===== src/rtl/icache_line_fill_pkg.sv =====
// rtl/icache_line_fill_pkg.sv - shared types and constants for the I-cache line fill path
//   ICacheLine       : one 512-bit I-cache data line as stored in the 512x512 SRAM
//   ICACHE_BUS_W     : memory response beat width
//   ICACHE_BEATS     : beats per line burst
//   ICacheFillState  : fill controller state encoding
package icache_line_fill_pkg;

   localparam int ICACHE_LINE_W = 512;
   localparam int ICACHE_BUS_W  = 128;
   localparam int ICACHE_BEATS  = ICACHE_LINE_W / ICACHE_BUS_W;

   typedef logic [ICACHE_LINE_W-1:0] ICacheLine;

   typedef enum logic [2:0] {
      IFS_IDLE,
      IFS_REQ,
      IFS_DATA,
      IFS_WRITE,
      IFS_DONE,
      IFS_ERR
   } ICacheFillState;

endpackage


===== src/rtl/icache_line_fill.sv =====
// rtl/icache_line_fill.sv - I-cache miss line fill: burst request, beat assembly, single SRAM write
//   rst_i        sync reset, active high
//   clk_i        clock
//   miss_i       fill request (sampled only in IDLE)
//   miss_adr_i   missing byte address
//   busy_o       high whenever not IDLE
//   mem_req_o    burst request, held until mem_gnt_i
//   mem_adr_o    line-aligned burst address
//   mem_gnt_i    burst accepted pulse
//   mem_vld_i    response beat valid
//   mem_dat_i    response beat data
//   mem_err_i    response error, qualified by mem_vld_i
//   wr_o         SRAM write strobe
//   wadr_o       SRAM write index
//   o_o          assembled line to SRAM data input
//   done_o       pulse: line written
//   err_o        pulse: fill aborted
module icache_line_fill
   import icache_line_fill_pkg::*;
#(
   parameter int ADR_W  = 32,
   parameter int BUS_W  = ICACHE_BUS_W,
   parameter int LINE_W = ICACHE_LINE_W,
   parameter int IDX_W  = 9,
   parameter int TMO    = 1023
) (
   input  logic              rst_i,
   input  logic              clk_i,
   input  logic              miss_i,
   input  logic [ADR_W-1:0]  miss_adr_i,
   output logic              busy_o,
   output logic              mem_req_o,
   output logic [ADR_W-1:0]  mem_adr_o,
   input  logic              mem_gnt_i,
   input  logic              mem_vld_i,
   input  logic [BUS_W-1:0]  mem_dat_i,
   input  logic              mem_err_i,
   output logic              wr_o,
   output logic [IDX_W-1:0]  wadr_o,
   output logic [LINE_W-1:0] o_o,
   output logic              done_o,
   output logic              err_o
);

   localparam int BEATS  = LINE_W / BUS_W;
   localparam int BEAT_W = (BEATS > 1) ? $clog2(BEATS) : 1;
   localparam int TMO_W  = $clog2(TMO + 1);

   localparam logic [BEAT_W-1:0] LAST_BEAT = BEAT_W'(BEATS - 1);
   localparam logic [TMO_W-1:0]  TMO_MAX   = TMO_W'(TMO);

   ICacheFillState    state_q;
   logic [BEAT_W-1:0] beat_q;
   logic [TMO_W-1:0]  tmo_q;
   logic              busy_q, mem_req_q, wr_q, done_q, err_q;
   logic [ADR_W-1:0]  mem_adr_q;
   logic [IDX_W-1:0]  wadr_q;
   logic [LINE_W-1:0] line_q;

   // Byte-offset bits within the line are intentionally dropped.
   logic unused_ofs;
   assign unused_ofs = ^miss_adr_i[5:0];

   always_ff @(posedge clk_i) begin
      if (rst_i) begin
         state_q   <= IFS_IDLE;
         beat_q    <= '0;
         tmo_q     <= '0;
         busy_q    <= 1'b0;
         mem_req_q <= 1'b0;
         wr_q      <= 1'b0;
         done_q    <= 1'b0;
         err_q     <= 1'b0;
         mem_adr_q <= '0;
         wadr_q    <= '0;
         line_q    <= '0;
      end else begin
         // Pulse outputs default low; only the transitions below raise them.
         wr_q   <= 1'b0;
         done_q <= 1'b0;
         err_q  <= 1'b0;
         case (state_q)
            IFS_IDLE: begin
               if (miss_i) begin
                  mem_adr_q <= {miss_adr_i[ADR_W-1:6], 6'b0};
                  wadr_q    <= miss_adr_i[IDX_W+5:6];
                  mem_req_q <= 1'b1;
                  busy_q    <= 1'b1;
                  tmo_q     <= '0;
                  state_q   <= IFS_REQ;
               end
            end
            IFS_REQ: begin
               if (mem_gnt_i) begin
                  mem_req_q <= 1'b0;
                  beat_q    <= '0;
                  tmo_q     <= '0;
                  state_q   <= IFS_DATA;
               end else if (tmo_q == TMO_MAX) begin
                  mem_req_q <= 1'b0;
                  err_q     <= 1'b1;
                  state_q   <= IFS_ERR;
               end else begin
                  tmo_q <= tmo_q + 1'b1;
               end
            end
            IFS_DATA: begin
               if (mem_vld_i && mem_err_i) begin
                  err_q   <= 1'b1;
                  state_q <= IFS_ERR;
               end else if (mem_vld_i) begin
                  line_q[int'(beat_q)*BUS_W +: BUS_W] <= mem_dat_i;
                  tmo_q <= '0;
                  // Terminal beat detect instead of letting the counter wrap.
                  if (beat_q == LAST_BEAT) begin
                     wr_q    <= 1'b1;
                     state_q <= IFS_WRITE;
                  end else begin
                     beat_q <= beat_q + 1'b1;
                  end
               end else if (tmo_q == TMO_MAX) begin
                  err_q   <= 1'b1;
                  state_q <= IFS_ERR;
               end else begin
                  tmo_q <= tmo_q + 1'b1;
               end
            end
            IFS_WRITE: begin
               done_q  <= 1'b1;
               state_q <= IFS_DONE;
            end
            IFS_DONE, IFS_ERR: begin
               busy_q  <= 1'b0;
               state_q <= IFS_IDLE;
            end
            default: begin
               busy_q    <= 1'b0;
               mem_req_q <= 1'b0;
               state_q   <= IFS_IDLE;
            end
         endcase
      end
   end

   assign busy_o    = busy_q;
   assign mem_req_o = mem_req_q;
   assign mem_adr_o = mem_adr_q;
   assign wr_o      = wr_q;
   assign wadr_o    = wadr_q;
   assign o_o       = line_q;
   assign done_o    = done_q;
   assign err_o     = err_q;

endmodule


===== config.mk =====
export PLATFORM = asap7
export DESIGN_NAME = icache_line_fill
export DESIGN_NICKNAME = d
export VERILOG_FILES = /design/src/rtl/icache_line_fill_pkg.sv /design/src/rtl/icache_line_fill.sv
export SDC_FILE = /design/constraint.sdc
export NUM_CORES = 1
export LEC_CHECK = 0
export BUFFER_PORTS_ARGS = -buffer_cell BUFx3_ASAP7_75t_R
export CAP_MARGIN = 25
export CORE_MARGIN = 2.5
export CORE_UTILIZATION = 30
export CORNER = TC
export DETAILED_ROUTE_END_ITERATION = 10
export PLACE_DENSITY = 0.56
export RECOVER_POWER = 25
export SETUP_SLACK_MARGIN = 10.0
export SYNTH_ARGS = -nofsm -noshare
export SYNTH_HDL_FRONTEND = slang
export SYNTH_SLANG_ARGS = --single-unit

===== constraint.sdc =====
# times in ps, capacitances in fF
create_clock -name clk_i -period 366 [get_ports clk_i]
set_input_delay 54.9 -clock clk_i [delete_from_list [all_inputs] [get_ports clk_i]]
set_output_delay 54.9 -clock clk_i [all_outputs]
set_load 2 [all_outputs]

===== asap7_excerpts/config.mk =====
# Some lines of asap7/config.mk
# The design's config.mk overrides what is set with ?=.
export DONT_USE_CELLS          = *x1p*_ASAP7* *xp*_ASAP7*
export DONT_USE_CELLS          += SDF* ICG*
export IO_PLACER_H             ?= M4
export IO_PLACER_V             ?= M5
export PLACE_DENSITY ?= 0.60
export MIN_ROUTING_LAYER       ?= M2
export MIN_CLK_ROUTING_LAYER   ?= M4
export MAX_ROUTING_LAYER       ?= M7

===== asap7_excerpts/tech.lef =====
# Some lines of asap7/lef/asap7_tech_1x_201209.lef
LAYER M1
  TYPE ROUTING ;
  DIRECTION VERTICAL ;
  PITCH 0.036 ;
  WIDTH 0.018 ;
END M1
LAYER M2
  TYPE ROUTING ;
  DIRECTION HORIZONTAL ;
  WIDTH 0.018 ;
  PITCH 0.045 0.036 ;
END M2
LAYER M3
  TYPE ROUTING ;
  DIRECTION VERTICAL ;
  PITCH 0.036 ;
  WIDTH 0.018 ;
END M3
LAYER M4
  TYPE ROUTING ;
  DIRECTION HORIZONTAL ;
  PITCH 0.048 ;
  WIDTH 0.024 ;
END M4
LAYER M5
  TYPE ROUTING ;
  DIRECTION VERTICAL ;
  PITCH 0.048 ;
  WIDTH 0.024 ;
END M5
LAYER M6
  TYPE ROUTING ;
  DIRECTION HORIZONTAL ;
  PITCH 0.064 ;
  WIDTH 0.032 ;
END M6
LAYER M7
  TYPE ROUTING ;
  DIRECTION VERTICAL ;
  PITCH 0.064 ;
  WIDTH 0.032 ;
  TYPE ROUTING ;
  DIRECTION VERTICAL ;
END M7
# Some lines of asap7/lef/asap7sc7p5t_28_R_1x_220121a.lef
SITE asap7sc7p5t
  CLASS CORE ;
  SIZE 0.054 BY 0.270 ;
END asap7sc7p5t

===== asap7_excerpts/setRC.tcl =====
# Some lines of asap7/setRC.tcl
# kohm/um and fF/um, for estimates until the routed wires are extracted.
set_layer_rc -layer M2 -resistance 4.62311E-02 -capacitance 1.84542E-01
set_layer_rc -layer M3 -resistance 3.63251E-02 -capacitance 1.53955E-01
set_layer_rc -layer M4 -resistance 2.03083E-02 -capacitance 1.89434E-01
set_layer_rc -layer M5 -resistance 1.93005E-02 -capacitance 1.71593E-01
set_layer_rc -layer M6 -resistance 1.18619E-02 -capacitance 1.76146E-01
set_layer_rc -layer M7 -resistance 1.25311E-02 -capacitance 1.47030E-01
set_wire_rc -signal -resistance 3.23151E-02 -capacitance 1.73323E-01
set_wire_rc -clock -resistance 5.13971E-02 -capacitance 1.44549E-01

===== asap7_excerpts/cells.lib =====
/* An excerpt, not the whole library; the values are those that the flow read. Cells: for some kinds
   of gate, the type with the most instances after synthesis of the first run. Some cells of the
   worst setup path after layout of the first run are included. Some of that path's arcs have their
   delay table, with only the index points near the path's slews and loads. Of an arc's conditions,
   only those that set its delay on the path are kept. The other tables are samples, cut to their
   first index points. Units and nominal conditions, the same in each file, are given once. Other
   cells, attributes and tables are omitted. */
/* asap7/lib/NLDM/asap7sc7p5t_INVBUF_RVT_TT_nldm_220122.lib.gz */
library (asap7sc7p5t_INVBUF_RVT_TT_nldm_211120) {
  delay_model : table_lookup;
  capacitive_load_unit (1,ff);
  leakage_power_unit : "1pW";
  time_unit : "1ps";
  voltage_unit : "1V";
  nom_temperature : 25;
  nom_voltage : 0.7;
  operating_conditions (PVT_0P7V_25C) {
    process : 1;
    temperature : 25;
    voltage : 0.7;
  }
  lu_table_template (delay_template_7x7_x1) {
    variable_1 : input_net_transition;
    variable_2 : total_output_net_capacitance;
  }
  cell (BUFx6f_ASAP7_75t_R) {
    area : 0.1458;
    pin (Y) {
      direction : output;
      function : "A";
      timing () {
        related_pin : "A";
        timing_sense : positive_unate;
        timing_type : combinational;
        cell_fall (delay_template_7x7_x1) {
          index_1 ("20, 40");
          index_2 ("2.88, 5.76, 11.52");
          values ( \
            "21.2604, 23.4789, 27.2467", \
            "27.2737, 29.6023, 33.501" \
          );
        }
      }
    }
    pin (A) {
      direction : input;
      capacitance : 1.20287;
      rise_capacitance : 1.20169;
      fall_capacitance : 1.20287;
    }
  }
  cell (INVx1_ASAP7_75t_R) {
    area : 0.04374;
    leakage_power () {
      value : 51.1588;
    }
    pin (Y) {
      direction : output;
      function : "!A";
    }
    pin (A) {
      direction : input;
      capacitance : 0.619928;
      rise_capacitance : 0.619928;
      fall_capacitance : 0.619647;
    }
  }
}
/* asap7/lib/NLDM/asap7sc7p5t_OA_RVT_TT_nldm_211120.lib.gz */
library (asap7sc7p5t_OA_RVT_TT_nldm_211120) {
  lu_table_template (delay_template_7x7_x1) {
    variable_1 : input_net_transition;
    variable_2 : total_output_net_capacitance;
  }
  power_lut_template (power_template_7x7_x1) {
    variable_1 : input_transition_time;
    variable_2 : total_output_net_capacitance;
  }
  cell (OA211x2_ASAP7_75t_R) {
    area : 0.11664;
    leakage_power () {
      value : 158.446;
    }
    pin (Y) {
      direction : output;
      function : "(A1 * B * C) + (A2 * B * C)";
      timing () {
        related_pin : "B";
        timing_sense : positive_unate;
        timing_type : combinational;
        when : "(A1 * !A2 * C)";
        cell_rise (delay_template_7x7_x1) {
          index_1 ("20, 40");
          index_2 ("1.44, 2.88");
          values ( \
            "30.5514, 34.6914", \
            "35.2752, 39.3389" \
          );
        }
      }
      internal_power () {
        related_pin : "C";
        when : "(!A1 * A2 * B)";
        rise_power (power_template_7x7_x1) {
          index_1 ("5, 10");
          index_2 ("1.44, 2.88, 5.76");
          values ( \
            "0.182451, 0.188444, 0.196101", \
            "0.18054, 0.186668, 0.194851" \
          );
        }
      }
    }
    pin (A1) {
      direction : input;
      capacitance : 0.488092;
      rise_capacitance : 0.483123;
      fall_capacitance : 0.488092;
    }
    pin (A2) {
      direction : input;
      capacitance : 0.516908;
      rise_capacitance : 0.516651;
      fall_capacitance : 0.516908;
    }
    pin (B) {
      direction : input;
      capacitance : 0.393812;
      rise_capacitance : 0.393812;
      fall_capacitance : 0.387549;
    }
    pin (C) {
      direction : input;
      capacitance : 0.404454;
      rise_capacitance : 0.404454;
      fall_capacitance : 0.395856;
    }
  }
}
/* asap7/lib/NLDM/asap7sc7p5t_SEQ_RVT_TT_nldm_220123.lib */
library (asap7sc7p5t_SEQ_RVT_TT_nldm_220123) {
  lu_table_template (delay_template_7x7) {
    variable_1 : input_net_transition;
    variable_2 : total_output_net_capacitance;
  }
  power_lut_template (passive_power_template_7x1) {
    variable_1 : input_transition_time;
  }
  cell (DFFHQNx1_ASAP7_75t_R) {
    area : 0.2916;
    leakage_power () {
      value : 229.737;
    }
    pin (QN) {
      direction : output;
      function : "IQN";
      timing () {
        related_pin : "CLK";
        timing_sense : non_unate;
        timing_type : rising_edge;
        cell_rise (delay_template_7x7) {
          index_1 ("10, 20");
          index_2 ("0.72, 1.44, 2.88");
          values ( \
            "48.6113, 53.4897, 61.4278", \
            "51.8696, 56.7494, 64.6866" \
          );
        }
      }
    }
    pin (CLK) {
      direction : input;
      capacitance : 0.474736;
      rise_capacitance : 0.474467;
      fall_capacitance : 0.474736;
      internal_power () {
        when : "(!D * !QN)";
        fall_power (passive_power_template_7x1) {
          index_1 ("5, 10, 20");
          values ( \
            "0.573837, 0.570405, 0.564506" \
          );
        }
      }
    }
    pin (D) {
      direction : input;
      capacitance : 0.558822;
      rise_capacitance : 0.558822;
      fall_capacitance : 0.555706;
    }
    ff (IQN,IQNN) {
      clocked_on : "CLK";
      next_state : "!D";
    }
  }
}
/* asap7/lib/NLDM/asap7sc7p5t_SIMPLE_RVT_TT_nldm_211120.lib.gz */
library (asap7sc7p5t_SIMPLE_RVT_TT_nldm_211120) {
  lu_table_template (delay_template_7x7_x1) {
    variable_1 : input_net_transition;
    variable_2 : total_output_net_capacitance;
  }
  cell (NAND2x1_ASAP7_75t_R) {
    area : 0.08748;
    leakage_power () {
      value : 91.2355;
    }
    pin (Y) {
      direction : output;
      function : "(!A) + (!B)";
      timing () {
        related_pin : "B";
        timing_sense : negative_unate;
        timing_type : combinational;
        cell_rise (delay_template_7x7_x1) {
          index_1 ("80, 160");
          index_2 ("0.72, 1.44");
          values ( \
            "24.1527, 30.6965", \
            "33.4962, 42.2914" \
          );
        }
      }
    }
    pin (A) {
      direction : input;
      capacitance : 0.990183;
      rise_capacitance : 0.990183;
      fall_capacitance : 0.953971;
    }
    pin (B) {
      direction : input;
      capacitance : 0.990331;
      rise_capacitance : 0.988843;
      fall_capacitance : 0.990331;
    }
  }
  cell (NAND2x2_ASAP7_75t_R) {
    area : 0.1458;
    pin (Y) {
      direction : output;
      function : "(!A) + (!B)";
      timing () {
        related_pin : "B";
        timing_sense : negative_unate;
        timing_type : combinational;
        cell_fall (delay_template_7x7_x1) {
          index_1 ("10, 20, 40");
          index_2 ("2.88, 5.76, 11.52");
          values ( \
            "10.4692, 14.6821, 22.9604", \
            "13.2746, 17.8812, 26.0806", \
            "17.0663, 23.338, 32.9277" \
          );
        }
      }
    }
    pin (A) {
      direction : input;
      capacitance : 1.92205;
      rise_capacitance : 1.92205;
      fall_capacitance : 1.84754;
    }
    pin (B) {
      direction : input;
      capacitance : 2.03952;
      rise_capacitance : 2.03814;
      fall_capacitance : 2.03952;
    }
  }
  cell (OR5x1_ASAP7_75t_R) {
    area : 0.11664;
    pin (Y) {
      direction : output;
      function : "(A) + (B) + (C) + (D) + (E)";
      timing () {
        related_pin : "E";
        timing_sense : positive_unate;
        timing_type : combinational;
        cell_fall (delay_template_7x7_x1) {
          index_1 ("20, 40");
          index_2 ("0.72, 1.44, 2.88");
          values ( \
            "48.4148, 52.9409, 60.2208", \
            "51.6454, 56.1852, 63.4548" \
          );
        }
      }
    }
    pin (A) {
      direction : input;
      capacitance : 0.516661;
      rise_capacitance : 0.516661;
      fall_capacitance : 0.515297;
    }
    pin (B) {
      direction : input;
      capacitance : 0.469667;
      rise_capacitance : 0.458156;
      fall_capacitance : 0.469667;
    }
    pin (C) {
      direction : input;
      capacitance : 0.468006;
      rise_capacitance : 0.456165;
      fall_capacitance : 0.468006;
    }
    pin (D) {
      direction : input;
      capacitance : 0.468636;
      rise_capacitance : 0.457041;
      fall_capacitance : 0.468636;
    }
    pin (E) {
      direction : input;
      capacitance : 0.505944;
      rise_capacitance : 0.493509;
      fall_capacitance : 0.505944;
    }
  }
}

# Yosys cells after proc, flatten, opt, wreduce, memory -nomap -nowiden
# Cells that the tools add are included.
dict set report word_totals {
  ff_bits 567
  output_inout_bits 558
  elab_cells 80
}
dict set report op_classes {
  addsub 3
  n_eq_ne 14
  shifts 2
  mux 31
  bitwise_logic 5
  n_reduce_logical 14
}
# op n
set op_table {}
lappend op_table {{$bwmux 512} 1}
lappend op_table {{$shift 128x33->512 const A} 1}
lappend op_table {{$shiftx 128x33->512} 1}
lappend op_table {{$mux 10} 5}
lappend op_table {{$neg 9->33} 1}
lappend op_table {{$pmux 10 s3} 1}
lappend op_table {{$mux 3} 6}
lappend op_table {{$pmux 3 s4} 1}
lappend op_table {{$add 10x1->10 const B} 1}
lappend op_table {{$eq 10x10->1 const B} 1}
lappend op_table {{$ne 2x2->1 const B} 5}
lappend op_table {{$mux 1} 9}
lappend op_table {{$reduce_and 3->1} 3}
lappend op_table {{$mux 2} 4}
lappend op_table {{$reduce_or 4->1} 2}
lappend op_table {{$eq 3x2->1 const B} 2}
lappend op_table {{$eq 3x3->1 const B} 2}
lappend op_table {{$reduce_and 2->1} 3}
lappend op_table {{$not 1->1} 5}
lappend op_table {{$reduce_and 5->1} 1}
lappend op_table {{$ne 4x4->1 const B} 1}
lappend op_table {{$pmux 1 s2} 2}
lappend op_table {{$pmux 2 s2} 1}
lappend op_table {{$eq 3x1->1 const B} 1}
lappend op_table {{other kinds (9)} 9}

# Longest topological paths before layout
# Gate-level depths: netlist of the first run.
dict set report logic_depth {
  depth_word 5
  depth_mapped 9
  ltp_nobuf 5
}

# Worst setup path after synthesis of the first run
# Ideal clock, no wire load.
dict set report synth_timing {
  path_kind {reg2reg}
  startpoint {register state_q[2]}
  endpoint {register line_q[467], in the netlist o_o[467]}
  setup_time_ps 20.1
  arrival_time_ps 274.0
  slack_ps 71.9
  path_stages_with_launch 10
  path_buffers 4
  path_cell_list {DFFHQNx1 -> BUFx4f -> NAND2x2 -> OR4x1 -> OR3x1 -> BUFx3 -> BUFx12f -> BUFx12f -> NAND2x1 -> OA211x2}
}
dict set report synth_between {
  elab_chain_len 2
}
# element line_no
set synth_rtl {}
lappend synth_rtl {{start, declared} icache_line_fill.sv:52} ;# ICacheFillState state_q;
lappend synth_rtl {{start signal, assigned} icache_line_fill.sv:66} ;# state_q <= IFS_IDLE;
lappend synth_rtl {{start signal, assigned} icache_line_fill.sv:90} ;# state_q <= IFS_REQ;
lappend synth_rtl {{start signal, assigned} icache_line_fill.sv:98} ;# state_q <= IFS_DATA;
lappend synth_rtl {{$eq 3x2->1} icache_line_fill.sv:82} ;# case (state_q)
lappend synth_rtl {{$reduce_and 3->1 (no source line)} n/a}
lappend synth_rtl {{end signal, assigned by index} icache_line_fill.sv:112} ;# line_q[int'(beat_q)*BUS_W +: BUS_W] <= mem_dat_i;
lappend synth_rtl {{end, declared} icache_line_fill.sv:58} ;# logic [LINE_W-1:0] line_q;
# No other way between the ends.
# A chain may end at the register's enable or synchronous reset.

# Worst setup path in the final report of the first run
dict set report layout_timing {
  startpoint {register state_q[0]}
  endpoint {register line_q[362], in the netlist o_o[362]}
}
# The elaborated chain is that of the path after synthesis.

# The excerpt's cells in the synthesized netlist of the first run
# lib_cell n area_um2
set synth_cells_by_type {}
lappend synth_cells_by_type {DFFHQNx1 558 162.713}
lappend synth_cells_by_type {INVx1 556 24.319}
lappend synth_cells_by_type {OA211x2 548 63.919}
lappend synth_cells_by_type {NAND2x1 516 45.140}
lappend synth_cells_by_type {BUFx6f 23 3.353}
lappend synth_cells_by_type {NAND2x2 1 0.146}
lappend synth_cells_by_type {OR5x1 1 0.117}
lappend synth_cells_by_type {{other types (19)} 279 29.772}
lappend synth_cells_by_type {total 2482 329.479}

# Worst setup path after layout of the first run, arc by arc
# With extracted wires. A load is pins plus wire; the timer also models wire resistance, so a delay can differ from the table's value at that load.
dict set report layout_launch {
  path_kind {reg2reg}
  launch_clk_at_ps 94.5
}
# lib_cell arc edges wire_delay_in_ps input_transition_ps fanout load_cap_fF arc_delay_ps out_arrival_ps
set layout_path_arcs {}
lappend layout_path_arcs {DFFHQNx1 {CLK -> QN} {rise -> rise} 0.0 15.4 2 2.75 62.3 156.9}
lappend layout_path_arcs {NAND2x2 {B -> Y} {rise -> fall} 0.2 36.3 5 3.76 18.0 175.1}
lappend layout_path_arcs {OR5x1 {E -> Y} {fall -> fall} 0.4 22.0 3 2.57 58.8 234.3}
lappend layout_path_arcs {OR2x2 {B -> Y} {fall -> fall} 0.3 30.2 4 5.71 39.0 273.7}
lappend layout_path_arcs {BUFx6f {A -> Y} {fall -> fall} 0.8 26.8 6 6.34 24.8 299.3}
lappend layout_path_arcs {BUFx3 {A -> Y} {fall -> fall} 2.9 16.0 26 24.73 35.8 337.9}
lappend layout_path_arcs {NAND2x1 {B -> Y} {fall -> rise} 19.5 89.5 1 0.66 24.6 382.0}
lappend layout_path_arcs {OA211x2 {B -> Y} {rise -> rise} 0.0 26.1 1 0.68 29.8 411.9}
dict set report layout_path_end {
  arrival_time_ps 412.0
  required_ps 445.1
  slack_ps 33.1
}

==> results_dict.tcl, run 1 <==
set metrics [dict create \
    h-tree-depth 2 \
    globalplace.congestion 0.5730 \
    instances_no_fill 3641 \
    grt_pass1_wl_um 14690 \
    design_area_um2 411.6 \
    track_usage 0.08278 \
    tns_ps 0 \
    avgRoutedWirePerCell_um 2.883 \
    startpoint_type "register" \
    grt_max_degree 108 \
    worst_pin_slew_ps 170.1 \
    finalCritPeriodShare 0.9095 \
    avgSynthCellArea_um2 0.1327 \
    placed_cell_area_um2 385.3 \
    path_buf_inv 2 \
    slowest_stage "DFFHQNx1" \
    synthCells 2482 \
    rows 122 \
    cts_buffers 34 \
    powerDensity_nw_per_um2 8735 \
    vdd_drop_max_mv 3.692 \
    ant_nets 0 \
    core_area_um2 1090 \
    cts_tree "built" \
    grt_pass1_vias 21970 \
    synthesis.area_um2 329.5 \
    yosys.area.top_type_share 0.4938 \
    synthTopCellsByArea "DFFHQNx1 49%, OA211x2 19%, NAND2x1 14%, INVx1 7.4%, BUFx12f 2.6%" \
    dr.pass1.iters 4 \
    hold_path_class "input port to register" \
    wl_um 10500 \
    die_y_um 38.14 \
    clk_pin_slew_worst_paths_ps 20 \
    max_slew_margin 0.4686 \
    drtIter0Drc 571 \
    port_buffers 711 \
    ys_seq_area_frac 0.4938 \
    setup_viol 0 \
    leakagePower_uw 0.4526 \
    min_period_ps 332.9 \
    synth.distinct_cells 26 \
    hpwl_um 7931 \
    rsz0062_at_grt "false" \
    cap_violations 0 \
    status "finished clean" \
    start_util 0.3022 \
    clk-insertion-delay-late_ps 96 \
    timing.fmax_ghz 3.004 \
    nNetsFinal 3477 \
    synth_seq_cells 558 \
    dpl.cell_count 3373 \
    worst_ep_arrival_time_ps 412 \
    pin_count 724 \
    cts_max_path_buffers 3 \
    skew_ps 9.232 \
    cp_cell_sequence "NAND2x2 -> OR5x1 -> OR2x2 -> BUFx6f -> BUFx3 -> NAND2x1 -> OA211x2" \
    worstPathMaxFanout 26 \
    crit_path_end_kind "register" \
    num_vias 25097 \
    utilization 0.3774 \
    yosysTopAreaCell "DFFHQNx1" \
    antennaDiodeCount 0 \
    die_x_um 38.14 \
    drc 0 \
    grt_overflow 0 \
    path_class "register to register" \
    slew_viol_final 0 \
    cts.sinks 558 \
    cts_setup_buffers 0 \
    drive_gt1_frac 0.4855 \
    via_per_inst 6.893 \
    slowest_delay_ps 62 \
    dieArea_um2 1455 \
    hold_violations 0 \
    root_buffer "BUFx8" \
    yosys_warnings 1 \
    path_delay_family "simple AND/OR/NAND/NOR gates" \
    syn_to_final_growth_pct 24.91 \
    critPathRequiredTime_ps 445 \
]
==> synth_stat cells (all sizes together) <==
master and n:
AND2 3, AND3 5, AND4 1, AO21 33, AOI21 6, AOI211 1
AOI221 1, BUF 203, DFFHQN 558, INV 556, NAND2 517, NOR2 8
NOR3 1, OA21 9, OA211 548, OAI21 5, OR2 6, OR3 13
OR4 6, OR5 1, TIELO 1
==> sequential cells by signal (all words and copies together), names as in the netlist, 2 cells and up <==
signal,count
beat_q,2
mem_adr_o,18
tmo_q,10
wadr_o,8
o_o,512
state_q,3
==> stage by stage <==
step,hold slack [ps],power (uW),worst slack (ps)
3_3_place_gp,57.01,2118,36.08
5_1_grt,-0.1785,3677,17.87
6_report,7.702,3595,33.10
4_1_cts,0.1358,3622,38.54
2_1_floorplan,54.49,2021,71.94
3_5_place_dp,57.27,2117,33.54
==> worst min-delay path: stages <==
cell and delay [ps]:
BUFx2 15, BUFx3 19, OA211x2 31
==> cell type report <==
| class | count | area [um^2] |
|---|---|---|
| tap | 306 | 8.923 |
| fill | 5404 | 678.8 |
| clock inverter | 3 | 0.2916 |
| clock buffer | 57 | 14.65 |
| multi-input combinational | 1164 | 118.7 |
| inverter | 556 | 24.36 |
| sequential | 558 | 162.7 |
| tie | 6 | 0.2624 |
| timing repair buffer | 991 | 81.62 |
==> logic make-up after synthesis <==
| group | after synthesis | synth area share |
|---|---|---|
| buffers and inverters | 759 | 0.1457 |
| AOI/OAI and AO/OA | 603 | 0.2106 |
| DFF | 558 | 0.4938 |
| other | 1 | 0.0001328 |
| and+or+nand+nor | 561 | 0.1497 |
==> what timing repair did <==
action	4_1_cts	5_1_grt
resized for setup	0	0
hold buffers	199	9
hold endpoints to repair	544	14
==> layer usage <==
layer / global-route usage / wire (um)
M6: 0 / 0
M7: 0 / 0
M3: 0.1461 / 4334
M4: 0.05471 / 1529
M2: 0.1787 / 3928
M5: 0.03050 / 703
==> layout by cell type (no fill, tap or decap), types with 3 or more instances in the layout <==
| cell type | Yosys | final |
|---|---|---|
| OR2x2 | 6 | 6 |
| OR4x1 | 6 | 6 |
| BUFx6f | 23 | 27 |
| AO21x1 | 33 | 33 |
| BUFx8 | 0 | 5 |
| BUFx2 | 98 | 479 |
| BUFx10 | 0 | 8 |
| AOI21x1 | 6 | 6 |
| BUFx3 | 41 | 490 |
| BUFx4f | 8 | 4 |
| BUFx16f | 0 | 32 |
| NAND2x1 | 516 | 516 |
| AND3x1 | 5 | 5 |
| OA21x2 | 9 | 9 |
| BUFx24 | 0 | 3 |
| INVx1 | 556 | 555 |
| AND2x2 | 3 | 3 |
| OA211x2 | 548 | 548 |
| DFFHQNx1 | 558 | 558 |
| TIELOx1 | 1 | 6 |
| NOR2x1 | 8 | 8 |
| OR3x1 | 13 | 13 |
| OAI21x1 | 5 | 5 |
==> path summary, 6_finish.rpt <==
| kind | startpoint | to | slack, ps | cells after the start |
|---|---|---|---|---|
| worst min-delay path | mem_dat_i[96] | o_o[96] | 8 | 3 |
| worst max-delay path | state_q[0] | o_o[362] | 33 | 7 |
| worst min register to register | tmo_q[9] | tmo_q[9] | 57 | 1 |
| worst max register to register | state_q[0] | o_o[362] | 33 | 7 |
==> report_power, final <==
group	internal, uW	total, uW	switching, uW	leakage [uW]
clock network	838	1500	663	0.0229
registers	1840	1840	8.84	0.122
logic	122	249	127	0.307
Note: power is estimated with default switching activity, not from simulation.
==> run 2, diff against run 1 <==
Settings changed: ABC_AREA set to 1, CORE_UTILIZATION 30 to 29, CTS_CLUSTER_DIAMETER set to 5, PLACE_DENSITY 0.56 to 0.54.
==> run 2 against run 1 <==
Non-clock buffer count increased by 292. Critical path type unchanged. Hold slack improved by 2.2 ps. Clock power increased by 120%. Power up 57%. Synthesized area grew 7.1%. Fmax down 4.8%. First-iteration DRC count down 29%. Synthesized cell count is 12% higher. Largest cell class unchanged. Sequential power up 3%. Setup slack worse by 17 ps. Count of clock-buffer cells in the layout up 93. Largest power group is now clock.
==> results_dict.tcl, run 2 <==
set metrics [dict create \
    status "finished clean" \
    yosysMostFrequentCell "INVx1" \
    grt_pass1_wl_um 15880 \
    hpwl_um 8401 \
    n_fill_cell 6134 \
    rows 128 \
    worst_ep_arrival_time_ps 437 \
    hold_depth 4 \
    powerDensity_nw_per_um2 11480 \
    leakagePower_uw 0.5445 \
    clk-insertion-delay-late_ps 110 \
    synth.distinct_cells 29 \
    die_y_um 39.89 \
    rsz0062_at_grt "false" \
    hold_path_class "input port to register" \
    track_usage 0.08194 \
    swShare 0.2243 \
    die_x_um 39.89 \
    avgSynthCellArea_um2 0.1274 \
    cts_max_path_buffers 3 \
    drive_gt1_frac 0.4918 \
    via_per_inst 6.234 \
    critPathRequiredTime_ps 454 \
    vdd_drop_max_mv 5.038 \
    tns_ps 0 \
    ant_nets 0 \
    timing.fmax_ghz 2.861 \
    drtIter0Drc 406 \
    grt_overflow 0 \
    port_buffers 711 \
    synth-xor-area-share 0 \
    post-place-ws_ps 44.94 \
    cap_violations 0 \
    skew_ps 12.73 \
    path_class "register to register" \
    core_area_um2 1204 \
    p_seq_frac 0.334 \
    totalPowerFinal_uw 5642 \
    nNetsFinal 4126 \
    synthAdderAreaFrac 0 \
    num_vias 27188 \
    async_reset_ff_frac 0 \
    clkPwrFrac 0.595 \
    slew_viol_final 0 \
    slowest_stage "BUFx2" \
    synthesis.area_um2 352.9 \
    synth_common_cells "695 x INVx1, 558 x DFFHQNx1, 409 x AOI21x1, 385 x OA21x2, 196 x NOR2x1" \
    clk_pin_slew_worst_paths_ps 11 \
    cts_buffers 96 \
    dieArea_um2 1591 \
    startpoint_type "register" \
    yosys_warnings 1 \
    holdWs_ps 9.924 \
    grt_max_degree 82 \
    p_comb_frac 0.071 \
    synth-compound-area-share 0.2935 \
    avgRoutedWirePerCell_um 2.558 \
    antennaDiodeCount 0 \
    grt_pass1_vias 25084 \
    slowest_delay_ps 94 \
    h-tree-depth 3 \
    wl_um 11150 \
    yosys.area.top_type_share 0.4610 \
    cts_tree "built" \
    rr_worst_depth 7 \
    utilization 0.4084 \
    setup_viol 0 \
    hold_violations 0 \
    crit_path_end_kind "register" \
    largest_reg_flops 512 \
    final_common_cell "BUFx2" \
    finalCritPeriodShare 0.9550 \
    synth_simple_gate_area_frac 0.1008 \
    worst_pin_slew_ps 192.2 \
    p_sw_uw 1266 \
    root_buffer "BUFx8" \
    globalplace.congestion 0.5798 \
    drc 0 \
    final_cell_mix "763 x BUFx2, 695 x INVx1, 558 x DFFHQNx1" \
    start_util 0.2932 \
    synthCells 2770 \
    synth_comb_area_leader "compound AO/OA/AOI/OAI gates" \
    syn_to_final_growth_pct 39.31 \
    worstPathMaxFanout 32 \
    ys.flop_type "DFFHQNx1" \
    yosysTopAreaCell "DFFHQNx1" \
    ys_seq_area_frac 0.4610 \
    synthTopCellsByArea "DFFHQNx1 46%, AOI21x1 14%, OA21x2 11%, INVx1 8.6%, NOR2x1 4.9%" \
    max_slew_margin 0.3993 \
    cp_cell_sequence "INVx2 -> AND3x1 -> AND3x4 -> AND2x6 -> BUFx2 -> NOR2x1 -> NOR2x2" \
    synth_seq_cells 558 \
    finalWorstSetupSlack_ps 16.48 \
    min_period_ps 349.5 \
    dr.pass1.iters 4 \
    pin_count 724 \
    internal_power_uw 4376 \
    cts.sinks 558 \
]
## run 2: cell families (layout without fill, tap and decap cells)
family | count (synthesis) | after routing
compound gates | 970 | 970
buf+inv | 893 | 2158
flops | 558 | 558
other cells | 1 | 6
simple gates | 348 | 348
## run 2: layout make-up
type                       instances  area [um^2]  share of cell area
tie                                6       0.2624           0.0005338
sequential                       558        162.7              0.3310
inverter                         697        30.52             0.06207
clock buffer                     150        39.86             0.08108
clock inverter                    28        4.257            0.008659
multi-input combinational       1318        140.1              0.2850
tap                              321        9.360             0.01904
timing repair buffer            1283        104.6              0.2127
## run 2: through the flow
step | area [um^2] | std cells
2_1_floorplan | 353.1 | 2775
3_3_place_gp | 413.7 | 3681
3_5_place_dp | 413.7 | 3681
4_1_cts | 493.0 | 4341
5_1_grt | 491.7 | 4361
6_report | 491.7 | 4361
## run 2: power by group through the flow
stage	Sequential [uW]	Clock, uW	Combinational [uW]
finish	1890	3350	402
detailed placement	1930	0	320
CTS	1890	3390	404
floorplan	1930	0	203
global placement	1930	0	320
global route	1880	3470	423
## run 2: timing repair
item,in CTS,in global routing
hold buffers,482,9
setup buffers,0,10
hold endpoints to repair,541,10
resized for setup,0,17
setup endpoints to repair,0,16
## run 2: critical path, delay by kind of cell (launching register included)
kind                   cells  cell delay, ps
DFF                        1              55
buffers and inverters      2             108
and+or+nand+nor            5             151
## run 2: metal layers
metal | GRT usage | up-vias | routed length, um
M1 | - | 10879 | -
M2 | 0.1738 | 14287 | 4142
M7 | 0 | - | 0
M6 | 0 | 0 | 0
M3 | 0.1425 | 1571 | 4541
M5 | 0.03016 | 2 | 645
M4 | 0.05998 | 449 | 1824
## run 2: path summary, 6_finish.rpt
| path | end | slack, ps | from |
|---|---|---|---|
| worst max-delay path | o_o[311] | 16 | state_q[1] |
| worst min-delay path | o_o[97] | 10 | mem_dat_i[97] |
| worst max register to register | o_o[311] | 16 | state_q[1] |
| worst min register to register | mem_req_o | 63 | mem_req_o |
==> run 3, diff against run 2 <==
Settings changed: CELL_PAD_IN_SITES_DETAIL_PLACEMENT set to 1, CELL_PAD_IN_SITES_GLOBAL_PLACEMENT set to 1, PLACE_DENSITY 0.54 to 0.65.
==> run 3 against run 2 <==
Setup slack better by 8.6 ps. Sequential cell count unchanged. Sequential share of layout area down 0.41 points. Die area unchanged. Global-route usage up 0.51 points. Sequential power about the same. Combinational power up 2%. Clock skew up 1.7 ps. Clock power up 7.8%. First-iteration DRC count down 5.2%. Wire length up 6.2%. Critical path depth up 2. Largest cell class unchanged. Largest power group unchanged.
==> results_dict.tcl, run 3 (synthesis gave the netlist of run 2 again) <==
set metrics [dict create \
    die_x_um 39.89 \
    h-tree-depth 3 \
    crit_path_end_kind "register" \
    drc 0 \
    rr_worst_depth 9 \
    grt_max_degree 63 \
    cts.sinks 558 \
    rows 128 \
    largest_reg_flops 512 \
    vdd_drop_max_mv 6.439 \
    cp_cell_sequence "INVx2 -> AND3x1 -> AND3x4 -> NAND2x1 -> BUFx6f -> BUFx6f -> AOI21x1 -> OA21x2 -> BUFx2" \
    track_usage 0.08707 \
    cts_max_path_buffers 3 \
    startpoint_type "register" \
    slew_viol_final 0 \
    hold_violations 0 \
    dr.pass1.iters 4 \
    grt_pass1_wl_um 16840 \
    path_buf_inv 4 \
    die_y_um 39.89 \
    nNetsFinal 4169 \
    instances_no_fill 4410 \
    tns_ps 0 \
    num_vias 28011 \
    antennaDiodeCount 0 \
    cap_violations 0 \
    rsz0062_at_grt "false" \
    min_period_ps 340.9 \
    hp-start "mem_dat_i[108]" \
    ant_nets 0 \
    leakagePower_uw 0.5517 \
    finalCritPeriodShare 0.9314 \
    dpl.cell_count 3689 \
    start_util 0.2932 \
    wl_um 11840 \
    whs_endpoint "o_o[236]" \
    path_delay_family "buffers and inverters" \
    skew_ps 14.45 \
    syn_to_final_growth_pct 41.04 \
    grt_overflow 0 \
    root_buffer "BUFx8" \
    final_cell_mix "805 x BUFx2, 695 x INVx1, 558 x DFFHQNx1" \
    slowest_delay_ps 61 \
    worstPathMaxFanout 26 \
    hold_path_class "input port to register" \
    worst_ep_arrival_time_ps 430 \
    clk_pin_slew_worst_paths_ps 11 \
    r2r_setup_slack_ps 25 \
    port_buffers 711 \
    avgRoutedWirePerCell_um 2.685 \
    via_per_inst 6.352 \
    powerDensity_nw_per_um2 11860 \
    r2r-start "state_q[1]" \
    path_class "register to register" \
    slowest_stage "DFFHQNx1" \
    max_slew_margin 0.4261 \
    globalplace.congestion 0.5952 \
    status "finished clean" \
    grt_pass1_vias 26636 \
    cp_common_cell "BUFx6f" \
    pin_count 724 \
    final_common_cell "BUFx2" \
    clk-insertion-delay-late_ps 112 \
    cts_tree "built" \
    drtIter0Drc 385 \
    worst_pin_slew_ps 183.7 \
    hpwl_um 8722 \
    utilization 0.4135 \
    hold_depth 4 \
    r2r-end "o_o[476]" \
    n_fill_cell 7688 \
    critPathRequiredTime_ps 455 \
    cts_buffers 99 \
    setup_viol 0 \
    core_area_um2 1204 \
    dieArea_um2 1591 \
    timing.fmax_ghz 2.933 \
    drive_gt1_frac 0.4940 \
]
[run 3: worst min-delay path: cells and delay by family]
kind | cells | cell delay (ps)
AOI/OAI and AO/OA | 1 | 25
buffers and inverters | 3 | 55
[run 3: through the flow]
step	hold WS [ps]	total power, uW	area (um^2)	setup WS (ps)
6_report	8.714	5906	497.8	25.09
5_1_grt	-0.1305	6037	497.8	11.83
4_1_cts	0.001152	5936	500.8	14.43
3_5_place_dp	64.62	2247	413.8	40.73
3_3_place_gp	63.90	2246	413.8	44.06
2_1_floorplan	63.93	2129	353.1	75.61
[run 3: metal layers]
layer,vias to the layer above,GRT usage,routed length (um)
M7,-,0,0
M6,0,0,0
M5,6,0.03587,787
M4,476,0.06663,1934
M3,1569,0.1572,4961
M2,14989,0.1717,4157
M1,10971,-,-
[run 3: area by class of cell]
| cell class | count | area (um^2) | area share |
|---|---|---|---|
| Clock buffer | 147 | 41.92 | 0.08421 |
| Inverter | 697 | 30.52 | 0.06131 |
| Sequential cell | 558 | 162.7 | 0.3269 |
| Clock inverter | 40 | 6.765 | 0.01359 |
| Tie cell | 6 | 0.2624 | 0.0005272 |
| Timing Repair Buffer | 1323 | 107.0 | 0.2150 |
| Tap cell | 321 | 9.360 | 0.01880 |
| Multi-Input combinational cell | 1318 | 139.2 | 0.2797 |
[run 3: worst max path at each step]
stage | startpoint | end | slack (ps) | depth (start not counted)
6_report | state_q[1] | o_o[476] | 25 | 9
3_5_place_dp | state_q[1] | o_o[217] | 41 | 7
2_1_floorplan | state_q[1] | o_o[134] | 76 | 10
3_3_place_gp | state_q[1] | o_o[216] | 44 | 7
4_1_cts | state_q[1] | o_o[216] | 14 | 8
5_1_grt | state_q[1] | o_o[367] | 12 | 7
[run 3: report_power, final]
| group | switching (uW) | internal (uW) | total [uW] |
|---|---|---|---|
| Sequential | 19.0 | 1870 | 1880 |
| Combinational | 212 | 197 | 409 |
| Clock | 1120 | 2490 | 3610 |
| Total | 1350 | 4550 | 5910 |
[run 3: what timing repair did]
action,4_1_cts,5_1_grt
endpoints found under the hold margin,545,9
hold buffers,526,6
setup buffers,0,2
resized for setup,0,4
endpoints found under the setup margin,0,13
